$ cat src/rtl/uart_tx_sched.sv
// uart_tx_sched: shares one UART TX serializer between a buffered bus source
// (source 0, DEPTH-entry FIFO) and an unbuffered panel source (source 1,
// 1-entry holding register). One byte is launched at a time with a
// tx_start / tx_busy handshake. The module also reports a sticky overrun (ovr)
// and a sticky handshake timeout (tmo).
//
// Optional feature: define UART_SCHED_RR_EN for round-robin arbitration when
// both sources are pending. Without it, source 0 has fixed priority.

module uart_tx_sched #(
  parameter int DEPTH  = 4,
  parameter int TO_CYC = 16
) (
  input  logic                   pClk,
  input  logic                   pReset,
  input  logic                   s0_valid,
  input  logic [7:0]             s0_data,
  output logic                   s0_ready,
  input  logic                   s1_valid,
  input  logic [7:0]             s1_data,
  output logic                   s1_ready,
  input  logic                   tx_busy,
  output logic                   tx_start,
  output logic [7:0]             tx_data,
  output logic                   grant_id,
  output logic [$clog2(DEPTH):0] fifo_count,
  output logic                   ovr,
  output logic                   tmo,
  input  logic                   err_clr
);

  localparam int AW = $clog2(DEPTH);
  localparam int TW = $clog2(TO_CYC + 1);
  localparam logic [AW:0]   FULL_CNT = (AW + 1)'(DEPTH);
  localparam logic [TW-1:0] LAST_CNT = TW'(TO_CYC - 1);

  typedef enum logic [1:0] {
    IDLE,
    LAUNCH,
    WAIT_BUSY,
    WAIT_DONE
  } stateT;

  stateT         state;
  logic [7:0]    fifoMem [DEPTH];
  logic [AW-1:0] wrPtr;
  logic [AW-1:0] rdPtr;
  logic          holdFull;
  logic [7:0]    holdData;
  logic [TW-1:0] waitCnt;

  logic pend0;
  logic pend1;
  logic launchOk;
  logic pick0;
  logic push0;
  logic push1;
  logic pop0;
  logic pop1;
  logic ovrEvent;
  logic tmoEvent;

  // Ready flags depend only on registered occupancy, never on the valids.
  assign s0_ready = (fifo_count < FULL_CNT);
  assign s1_ready = !holdFull;

  assign push0    = s0_valid && s0_ready;
  assign push1    = s1_valid && (!holdFull || pop1);
  assign ovrEvent = s1_valid && holdFull && !pop1;
  assign tmoEvent = (state == WAIT_BUSY) && !tx_busy && (waitCnt == LAST_CNT);

  // Arbitration: decide whether a launch happens this cycle and from which source.
  always_comb begin
    // NOTE: every output of this block gets a default first so no latch is inferred.
    pend0    = (fifo_count != '0);
    pend1    = holdFull;
    launchOk = (state == IDLE) && !tx_busy && (pend0 || pend1);
`ifdef UART_SCHED_RR_EN
    // On a tie the grant goes to the source opposite the last one launched.
    pick0    = (pend0 && pend1) ? grant_id : pend0;
`else
    // Source 0 always wins; source 1 only runs while the FIFO is empty.
    pick0    = pend0;
`endif
    pop0     = launchOk && pick0;
    pop1     = launchOk && !pick0;
  end

  // Source-0 FIFO storage.
  always_ff @(posedge pClk) begin
    // NOTE: storage is deliberately not reset; occupancy is tracked by
    // fifo_count, so stale contents are never read.
    if (push0) begin
      fifoMem[wrPtr] <= s0_data;
    end
  end

  // Source-0 FIFO pointers and occupancy; pointers wrap naturally at DEPTH.
  always_ff @(posedge pClk or negedge pReset) begin
    if (!pReset) begin
      wrPtr      <= '0;
      rdPtr      <= '0;
      fifo_count <= '0;
    end else begin
      if (push0) wrPtr <= wrPtr + 1'b1;
      if (pop0)  rdPtr <= rdPtr + 1'b1;
      case ({push0, pop0})
        2'b10:   fifo_count <= fifo_count + 1'b1;
        2'b01:   fifo_count <= fifo_count - 1'b1;
        default: fifo_count <= fifo_count;
      endcase
    end
  end

  // Source-1 holding register and sticky overrun flag (a set beats err_clr).
  always_ff @(posedge pClk or negedge pReset) begin
    if (!pReset) begin
      holdFull <= 1'b0;
      holdData <= '0;
      ovr      <= 1'b0;
    end else begin
      if (push1) begin
        holdFull <= 1'b1;
        holdData <= s1_data;
      end else if (pop1) begin
        holdFull <= 1'b0;
      end
      if (ovrEvent) begin
        ovr <= 1'b1;
      end else if (err_clr) begin
        ovr <= 1'b0;
      end
    end
  end

  // Launch FSM with registered tx_start/tx_data/grant_id and sticky timeout.
  always_ff @(posedge pClk or negedge pReset) begin
    if (!pReset) begin
      state    <= IDLE;
      tx_start <= 1'b0;
      tx_data  <= '0;
      grant_id <= 1'b1;
      waitCnt  <= '0;
      tmo      <= 1'b0;
    end else begin
      // NOTE: tx_start defaults low each cycle so it is a single-cycle pulse.
      tx_start <= 1'b0;
      case (state)
        IDLE: begin
          if (launchOk) begin
            tx_data  <= pick0 ? fifoMem[rdPtr] : holdData;
            grant_id <= !pick0;
            tx_start <= 1'b1;
            state    <= LAUNCH;
          end
        end
        LAUNCH: begin
          waitCnt <= '0;
          state   <= WAIT_BUSY;
        end
        WAIT_BUSY: begin
          if (tx_busy) begin
            state <= WAIT_DONE;
          end else if (waitCnt == LAST_CNT) begin
            state <= IDLE;
          end else begin
            waitCnt <= waitCnt + 1'b1;
          end
        end
        WAIT_DONE: begin
          if (!tx_busy) begin
            state <= IDLE;
          end
        end
        default: state <= IDLE;
      endcase
      if (tmoEvent) begin
        tmo <= 1'b1;
      end else if (err_clr) begin
        tmo <= 1'b0;
      end
    end
  end

endmodule

$ cat config.mk
export PLATFORM = asap7
export DESIGN_NAME = uart_tx_sched
export DESIGN_NICKNAME = d
export VERILOG_FILES = /design/src/rtl/uart_tx_sched.sv
export SDC_FILE = /design/constraint.sdc
export NUM_CORES = 1
export LEC_CHECK = 0
export BUFFER_PORTS_ARGS = -buffer_cell BUFx4_ASAP7_75t_R
export CORE_MARGIN = 1
export CORE_UTILIZATION = 54
export CORNER = BC
export CTS_CLUSTER_SIZE = 40
export DETAILED_ROUTE_END_ITERATION = 8
export PLACE_DENSITY_LB_ADDON = 0.2
export SLEW_MARGIN = 20
export SYNTH_ARGS = -nofsm -noshare
export SYNTH_HDL_FRONTEND = slang
export SYNTH_SLANG_ARGS = --single-unit
$ cat constraint.sdc
# times in ps, capacitances in fF
create_clock -name pClk -period 220 [get_ports pClk]
set_clock_uncertainty 5 [all_clocks]
set_input_delay 0 -clock pClk [delete_from_list [all_inputs] [get_ports pClk]]
set_output_delay 0 -clock pClk [all_outputs]
set_load 2 [all_outputs]
==> results of run 1 <==
## cell families after synthesis
family / synth area share
AOI/OAI and AO/OA: 0.217
xor gates and xnor gates: 0.0168
buffers and inverters: 0.0909
DFF: 0.474
other: 0.000918
and+or+nand+nor: 0.200
## worst paths after layout
path / to / cells after the start / slack [ps]
min reg2reg: fifoMem[3][0]$_DFFE_PP_ / 2 / 40
min in group pClk: tmo$_DFFE_PN0P_ / 6 / 5
max in group asynchronous: grant_id$_DFFE_PN1P_ / 4 / 153
min: wrPtr[1]$_DFFE_PN0P_ / 4 / 3
max: holdData[2]$_DFFE_PN0P_ / 4 / 27
max reg2reg: holdData[2]$_DFFE_PN0P_ / 4 / 27
## layout make-up
type	instances	area (sq um)	area share
flip-flops and latches	67	22.6	0.377
multi-input cells	201	20.7	0.346
repair buffers	115	9.67	0.161
inverters	51	2.25	0.0375
well taps	68	1.98	0.0331
tie cells	35	1.53	0.0256
clock buffers	12	0.933	0.0156
clock inverters	3	0.219	0.00365
## per-layer routing
| layer | share of wire | routed length, microns | track usage | vias to the layer above |
|---|---|---|---|---|
| M7 | 0 | 0 | 0 | - |
| M6 | 0 | 0 | 0 | 0 |
| M5 | 0.029 | 25 | 0.0298 | 0 |
| M4 | 0.082 | 70 | 0.0243 | 25 |
| M3 | 0.50 | 424 | 0.176 | 148 |
| M2 | 0.39 | 332 | 0.201 | 1809 |
| M1 | - | - | - | 1388 |
## metrics by stage
stage,utilization,cells
6_report,0.698,552
5_1_grt,0.698,552
4_1_cts,0.697,551
3_5_place_dp,0.629,472
3_3_place_gp,0.629,472
2_1_floorplan,-,377
## cell usage after synthesis
library cell	instances	area share
OR5x1	2	0.0049
AO21x1	26	0.048
OA21x2	13	0.028
AO32x1	5	0.012
OR2x2	2	0.0037
NAND2x2	1	0.0031
OR4x1	6	0.013
OA22x2	1	0.0031
NOR2x1	35	0.064
XOR2x2	1	0.0034
BUFx2	13	0.020
OR3x2	1	0.0021
AND2x2	3	0.0055
INVx1	50	0.046
AO22x1	1	0.0028
OA211x2	24	0.059
AND3x1	6	0.011
OAI21x1	5	0.012
BUFx6f	4	0.012
TIEHIx1	1	0.00092
BUFx3	5	0.0092
AOI21x1	5	0.012
OAI22x1	1	0.0031
NAND2x1	29	0.053
AO221x1	1	0.0031
AND5x1	1	0.0024
DFFASRHQNx1	35	0.28
AO21x2	8	0.017
INVx2	1	0.0012
AOI221x1	4	0.017
NOR2x2	1	0.0031
OR3x1	5	0.0092
AND3x4	1	0.0043
AND4x1	5	0.011
DFFHQNx1	32	0.20
BUFx4f	1	0.0024
XNOR2x2	4	0.013
AND4x2	4	0.0098
## sequential cells by signal, indices dropped and copies added, names as in the netlist
register,cells
tx_start,1
rdPtr,2
ovr,1
tx_data,8
waitCnt,5
grant_id,1
state,2
wrPtr,2
fifo_count,3
holdData,8
holdFull,1
fifoMem,32
tmo,1
## cells in the final DEF (no fill, tap or decap), types with 6 or more instances in the layout
cell and instances:
AO21x1 26, BUFx4 38, INVx1 50, NOR2x1 35, AO21x2 8, BUFx2 75
NAND2x1 29, OA21x2 13, DFFHQNx1 32, OA211x2 24, AND3x1 6, TIEHIx1 35
BUFx3 13, OR4x1 6, DFFASRHQNx1 35
## where the power goes
group | internal [uW] | total (uW) | switching (uW)
combinational | 626 | 1160 | 534
clock | 86.5 | 247 | 160
sequential | 796 | 964 | 168
total | 1510 | 2370 | 862
## repair_timing
item,in CTS,in global routing
hold buffers,64,1
endpoints found under the hold margin,94,1
gates resized for setup,0,0
setup buffers,0,0
## critical path: cells and delay by family (launching register included)
| kind | cells | cell delay [ps] |
|---|---|---|
| flip-flops | 1 | 58 |
| AO/OA/AOI/OAI | 2 | 52 |
| AND/OR/NAND/NOR | 2 | 62 |
==> qor.csv, run 1 <==
metric,value,unit
max-slew headroom at the worst pin,0.625,
Final Critical Period,193,ps
vias in the first global route,3318,
synthesized area per cell,0.139,sq um
pwr dens,39600,nW/um^2
RSZ-0062 raised after global routing,no,
max_cap viols,0,
Post-Route WL,852,microns
Starting DRT DRC Count,81,
hold slack,2.81,ps
antenna cell count,0,
crit path launch type,register,
pre-CTS WS,31.6,ps
Port Buffers,38,
crit-path cells,"AND3x4, AND4x1, OAI21x1, AO21x2",
"FF+latch count, synth",67,
area delta synth->final,25.6,%
worst flop-to-flop path startpoint,fifo_count[2]$_DFFE_PN0P_,
vias per inst,6.11,
CTS tree,built,
clk root buf,BUFx2,
DRT antenna net count,0,
Design Power,2370,uW
Peak supply drop,9.44,mV
Setup TNS,0,ps
worst setup path category,reg2reg,
Critical Path RT,247,ps
Tot GR Track Use,0.0880,
YS warnings,1,
Final period util,0.877,
CP max FO,10,
"Slew Viols, Final",0,
sequential area share after synthesis,0.474,
Max Clk Rate,5180,MHz
Clock Latency Late Sink,46,ps
via count,3370,
crit path from,fifo_count[2]$_DFFE_PN0P_,
routed len/inst,1.54,microns
Routability Congestion,0.551,
Final HPWL DP,582,microns
synthesized instance count,343,
worst slew pin tran,120,ps
Post-DP Area,54.0,sq um
Total Nets Final,502,
crit end category,register,
# H-tree levels,3,
fin area,59.9,sq um
status,"finished, final reports clean",
first-pass GRT wire length,1.45,mm
Ports,39,
die height,11.4,microns
worst hold path type,in2async,
clock tree buffer depth,2,
critical path data arrival time,220,ps
# clock sinks,67,
FP Rows,34,
Synth Cell Area,47.7,sq um
Crit-path slowest cell,DFFASRHQNx1,
clk slew on worst S/H paths,22,ps
layout cell share with drive strength beyond 1,0.403,
Final WS setup,27.1,ps
largest net degree at the start of global routing,36,
Starting Density,0.556,
grt ovf,0,
core area,85.8,sq um
CTS Buf Count,9,
crit-path max cell delay,58,ps
die footprint,130,sq um
synth unique cells,38,
# DRC,0,
Static Leak,0.0314,uW
final setup fails,0,
first drt pass iteration count,3,
Hold Fails Final Rpt,0,
fillcell total,445,
Die Width,11.4,microns
Power figures use the tool's default switching activity.
==> inputs of run 2 (changes only) <==
Settings changed: CELL_PAD_IN_SITES_DETAIL_PLACEMENT from default to 0, CELL_PAD_IN_SITES_GLOBAL_PLACEMENT from default to 1, CORE_UTILIZATION 54 to 47.
==> qor.csv, run 2 (synthesis gave the netlist of run 1 again) <==
metric,value,unit,change
final setup fails,0,,unchanged
CTS Buf Count,9,,unchanged
Starting DRT DRC Count,80,,was 81
layout cell share with drive strength beyond 1,0.401,,was 0.403
sw frac,0.357,,was 0.364
Final HPWL DP,584,microns,was 582 microns
clk root buf,BUFx2,,unchanged
Peak supply drop,9.50,mV,was 9.44 mV
Post-Route WL,850,microns,was 852 microns
FP Rows,37,,was 34
Sw Pwr,860,uW,was 862 uW
"commonest non-fill, non-tap cell in the layout",BUFx2,,unchanged
Routability Congestion,0.513,,was 0.551
# H-tree levels,3,,unchanged
die height,12.1,microns,was 11.4 microns
crit-path cells,"AND3x4, AND4x1, OAI21x1, AO21x2",,unchanged
PostCTS Resize Cnt,0,,unchanged
# placed instances,478,,was 472
Max Clk Rate,5280,MHz,was 5180 MHz
status,"finished, final reports clean",,unchanged
core area,100,sq um,was 85.8 sq um
routed len/inst,1.52,microns,was 1.54 microns
antenna cell count,0,,unchanged
fillcell total,544,,was 445
# clock sinks,67,,unchanged
Gate power share,0.483,,was 0.489
CTS tree,built,,unchanged
R2R Path End,holdData[7]$_DFFE_PN0P_,,was holdData[2]$_DFFE_PN0P_
worst flop-to-flop path startpoint,fifo_count[1]$_DFFE_PN0P_,,was fifo_count[2]$_DFFE_PN0P_
Clock Latency Late Sink,46,ps,about the same
Static Leak,0.0318,uW,was 0.0314 uW
pre-CTS WS,32.7,ps,was 31.6 ps
clock tree buffer depth,2,,unchanged
hold slack,1.21,ps,was 2.81 ps
Die Width,12.1,microns,was 11.4 microns
worst reg-to-reg setup slack,31,ps,was 27 ps
Flop pwr share,0.400,,was 0.407
clk slew on worst S/H paths,21,ps,was 22 ps
Final period util,0.861,,was 0.877
Tot GR Track Use,0.0753,,was 0.0880
first-pass GRT wire length,1.46,mm,was 1.45 mm
largest net degree at the start of global routing,36,,unchanged
worst hold path type,in2async,,unchanged
crit path launch type,register,,unchanged
crit-path max cell delay,55,ps,was 58 ps
Ports,39,,unchanged
area delta synth->final,26.6,%,was 25.6%
Setup TNS,0,ps,unchanged
DRT antenna net count,0,,unchanged
Final Util,0.601,,was 0.698
Final WS setup,30.6,ps,was 27.1 ps
die footprint,146,sq um,was 130 sq um
worst setup path category,reg2reg,,unchanged
first drt pass iteration count,3,,unchanged
worst slew pin tran,130,ps,was 120 ps
Total Nets Final,501,,was 502
critical path data arrival time,217,ps,was 220 ps
vias in the first global route,3277,,was 3318
most frequent cells in the layout,"74 x BUFx2, 51 x INVx1, 38 x BUFx4",,"was 75 x BUFx2, 50 x INVx1, 38 x BUFx4"
Port Buffers,38,,unchanged
crit path from,fifo_count[1]$_DFFE_PN0P_,,was fifo_count[2]$_DFFE_PN0P_
CP max FO,10,,unchanged
max reg flops,32,,unchanged
R2R cell count,4,,unchanged
max_cap viols,0,,unchanged
Hold Fails Final Rpt,0,,unchanged
vias per inst,6.04,,was 6.11
Critical Path RT,248,ps,was 247 ps
Clock power frac,0.117,,was 0.104
crit end category,register,,unchanged
max-slew headroom at the worst pin,0.593,,was 0.625
largest register by flop count,fifoMem,,unchanged
post-route insts no fill,558,,was 552
worst setup path endpoint,holdData[7]$_DFFE_PN0P_,,was holdData[2]$_DFFE_PN0P_
cell internal pwr,1550,uW,was 1510 uW
via count,3370,,unchanged
pwr dens,39900,nW/um^2,was 39600 nW/um^2
Final Critical Period,189,ps,was 193 ps
# DRC,0,,unchanged
Crit-path slowest cell,DFFASRHQNx1,,unchanged
RSZ-0062 raised after global routing,no,,unchanged
biggest registers after layout,"fifoMem x32, holdData x8, tx_data x8",,unchanged
Starting Density,0.475,,was 0.556
"Slew Viols, Final",0,,unchanged
grt ovf,0,,unchanged
## run 2: cell count changes in the layout (fill, tap and decap cells not counted), sizes merged
cell	previous run	this run
INV	54	53
BUF	127	128
## run 2: repair_timing
| item | in CTS | in global routing |
|---|---|---|
| setup buffers | 0 | 0 |
| hold buffers | 64 | 0 |
| hold endpoints to repair | 93 | 0 |
## run 2: metal layers
metal	track usage	wire length (microns)	vias up
M1	-	-	1387
M2	0.176	364	1838
M3	0.149	416	120
M4	0.0215	50	25
M5	0.0228	19	0
M6	0	0	0
M7	0	0	-
## run 2: worst min-delay path by stage
stage | start | end | cells after the start
floorplan | pReset | grant_id$_DFFE_PN1P_ | 0
global placement | err_clr | tmo$_DFFE_PN0P_ | 2
detailed placement | err_clr | tmo$_DFFE_PN0P_ | 2
CTS | tx_busy | waitCnt[0]$_DFFE_PN0P_ | 6
global route | s0_data[0] | fifoMem[2][0]$_DFFE_PP_ | 5
finish | pReset | wrPtr[1]$_DFFE_PN0P_ | 4
## run 2: through the flow
step / cell area [sq um] / power (uW)
after floorplan: 49.1 / 1910
after global placement: 54.3 / 2080
after detailed placement: 54.3 / 2090
after CTS: 60.3 / 2420
after global routing: 60.3 / 2500
final: 60.3 / 2410
## run 2: power groups by stage
stage | sequential [uW] | combinational (uW) | clock [uW]
floorplan | 955 | 957 | 0
global placement | 981 | 1100 | 0
detailed placement | 981 | 1110 | 0
CTS | 964 | 1170 | 288
global route | 979 | 1220 | 301
finish | 963 | 1160 | 283
## run 2: layout make-up
type	count	area [sq um]	area share
Clock inverter	2	0.117	0.00193
Inverter	51	2.25	0.0372
Multi-Input combinational cell	201	20.7	0.343
Tie cell	35	1.53	0.0254
Clock buffer	14	1.28	0.0213
Sequential cell	67	22.6	0.375
Timing Repair Buffer	114	9.71	0.161
Tap cell	74	2.16	0.0358
## run 2: worst max-delay path: cells and delay by family (launching register included)
kind / cells / cell delay (ps)
AO/OA/AOI/OAI: 2 / 51
flip-flops: 1 / 55
AND/OR/NAND/NOR: 2 / 64
==> inputs of run 3 (changes only) <==
Settings changed: ABC_CLOCK_PERIOD_IN_PS from default to 220, BUFFER_PORTS_ARGS -buffer_cell BUFx4_ASAP7_75t_R to -buffer_cell BUFx2_ASAP7_75t_R, CORE_UTILIZATION 47 to 49, CTS_BUF_LIST from default to BUFx8_ASAP7_75t_R.
==> qor.csv, run 3 (synthesis gave the netlist of run 1 again) <==
metric,value,unit,change
"commonest non-fill, non-tap cell in the layout",BUFx2,,unchanged
DRT antenna net count,0,,unchanged
Clock Latency Late Sink,40,ps,was 46 ps
# H-tree levels,3,,unchanged
layout cell share with drive strength beyond 1,0.395,,was 0.401
Routability Congestion,0.510,,was 0.513
max_cap viols,0,,unchanged
FP Rows,36,,was 37
Static Leak,0.0309,uW,was 0.0318 uW
# DRC,0,,unchanged
Final Util,0.622,,was 0.601
crit end category,register,,unchanged
Port Buffers,38,,unchanged
core area,95.5,sq um,was 100 sq um
Design Power,2480,uW,was 2410 uW
clk root buf,BUFx8,,was BUFx2
worst hold path type,in2reg,,was in2async
status,"finished, final reports clean",,unchanged
vias per inst,6.11,,was 6.04
clock tree buffer depth,2,,unchanged
CTS tree,built,,unchanged
critical path data arrival time,212,ps,was 217 ps
Min-Delay Endpoint,state[0]$_DFFE_PN0P_,,
Critical Path RT,241,ps,was 248 ps
worst reg-to-reg setup slack,28,ps,was 31 ps
max-slew headroom at the worst pin,0.647,,was 0.593
final setup fails,0,,unchanged
routed len/inst,1.54,microns,was 1.52 microns
Hold Path Origin,tx_busy,,
most frequent cells in the layout,"96 x BUFx2, 50 x INVx1, 35 x NOR2x1, 35 x DFFASRHQNx1, 35 x TIEHIx1",,"was 74 x BUFx2, 51 x INVx1, 38 x BUFx4"
worst setup path category,reg2reg,,unchanged
Post-Route WL,847,microns,was 850 microns
antenna cell count,0,,unchanged
first-pass GRT wire length,1.43,mm,was 1.46 mm
largest net degree at the start of global routing,35,,was 36
Hold Fails Final Rpt,0,,unchanged
pwr dens,41800,nW/um^2,was 39900 nW/um^2
Peak supply drop,10.7,mV,was 9.50 mV
# clock sinks,67,,unchanged
worst slew pin tran,113,ps,was 130 ps
via count,3363,,was 3370
vias in the first global route,3173,,was 3277
R2R cell count,4,,unchanged
Final period util,0.873,,was 0.861
CP max FO,10,,unchanged
Final HPWL DP,583,microns,was 584 microns
Ports,39,,unchanged
area delta synth->final,24.6,%,was 26.6%
largest register by flop count,fifoMem,,unchanged
worst flop-to-flop path startpoint,fifo_count[1]$_DFFE_PN0P_,,unchanged
die footprint,141,sq um,was 146 sq um
RSZ-0062 raised after global routing,no,,unchanged
biggest registers after layout,"fifoMem x32, holdData x8, tx_data x8",,unchanged
Setup TNS,0,ps,unchanged
Die Width,11.9,microns,was 12.1 microns
Max Clk Rate,5210,MHz,was 5280 MHz
max reg flops,32,,unchanged
grt ovf,0,,unchanged
Starting Density,0.499,,was 0.475
Final Critical Period,192,ps,was 189 ps
fillcell total,523,,was 544
Tot GR Track Use,0.0792,,was 0.0753
clk slew on worst S/H paths,12,ps,was 21 ps
first drt pass iteration count,2,,was 3
Starting DRT DRC Count,93,,was 80
"Slew Viols, Final",0,,unchanged
die height,11.9,microns,was 12.1 microns
hold depth,4,,
R2R Path End,holdData[5]$_DFFE_PN0P_,,was holdData[7]$_DFFE_PN0P_
CTS Buf Count,9,,unchanged
crit path launch type,register,,unchanged
Total Nets Final,495,,was 501
-- run 3: changes by cell type in the layout (fill, tap and decap cells not counted), sizes merged --
cell,before,now
BUF,128,117
INV,53,58
-- run 3: report_power, final --
part | switching, uW | internal, uW | leakage, uW | total, uW
Combinational | 534 | 588 | 0.0202 | 1120
Sequential | 169 | 801 | 0.00890 | 970
Clock | 189 | 202 | 0.00176 | 391
-- run 3: timing repair --
action / 4_1_cts / 5_1_grt
hold endpoints to repair: 87 / 2
resized for setup: 0 / 0
setup buffers: 0 / 0
hold buffers: 56 / 2
-- run 3: layout make-up --
type	instances	area, sq um	share of cell area
clock buffers	9	1.57	0.0265
inverters	51	2.25	0.0378
repair buffers	108	8.11	0.136
flip-flops and latches	67	22.6	0.380
well taps	72	2.10	0.0353
tie cells	35	1.53	0.0258
multi-input cells	201	20.7	0.348
clock inverters	7	0.554	0.00933
-- run 3: critical path, cell delays in order (launching register included) --
cell         delay (ps)
DFFASRHQNx1          53
AND3x4               33
AND4x1               32
OAI21x1              30
AO21x2               22
-- run 3: how the worst max path moves through the flow --
stage | startpoint | endpoint | cells past startpoint
after floorplan | fifo_count[2]$_DFFE_PN0P_ | fifoMem[3][7]$_DFFE_PP_ | 7
after global placement | fifo_count[1]$_DFFE_PN0P_ | holdData[2]$_DFFE_PN0P_ | 4
after detailed placement | fifo_count[1]$_DFFE_PN0P_ | holdData[7]$_DFFE_PN0P_ | 4
after CTS | fifo_count[1]$_DFFE_PN0P_ | holdData[4]$_DFFE_PN0P_ | 4
after global routing | fifo_count[1]$_DFFE_PN0P_ | holdData[4]$_DFFE_PN0P_ | 4
final | fifo_count[1]$_DFFE_PN0P_ | holdData[5]$_DFFE_PN0P_ | 4
-- run 3: routing by layer --
metal	wire length, microns	share of wire	vias to the layer above	GRT usage
M7	0	0	-	0
M5	27	0.032	0	0.0280
M1	-	-	1375	-
M2	356	0.42	1806	0.185
M4	61	0.072	32	0.0204
M6	0	0	0	0
M3	402	0.47	150	0.156
-- run 3: metrics by stage --
stage | instances | hold slack (ps) | setup WS (ps) | cell area [sq um]
2_1_floorplan | 377 | -30.8 | 34.7 | 49.1
3_5_place_dp | 476 | 3.05 | 30.9 | 53.0
5_1_grt | 550 | 0.744 | 21.4 | 59.4
6_report | 550 | 1.17 | 28.0 | 59.4
3_3_place_gp | 476 | 3.14 | 35.2 | 53.0
4_1_cts | 548 | 0.472 | 28.3 | 59.3
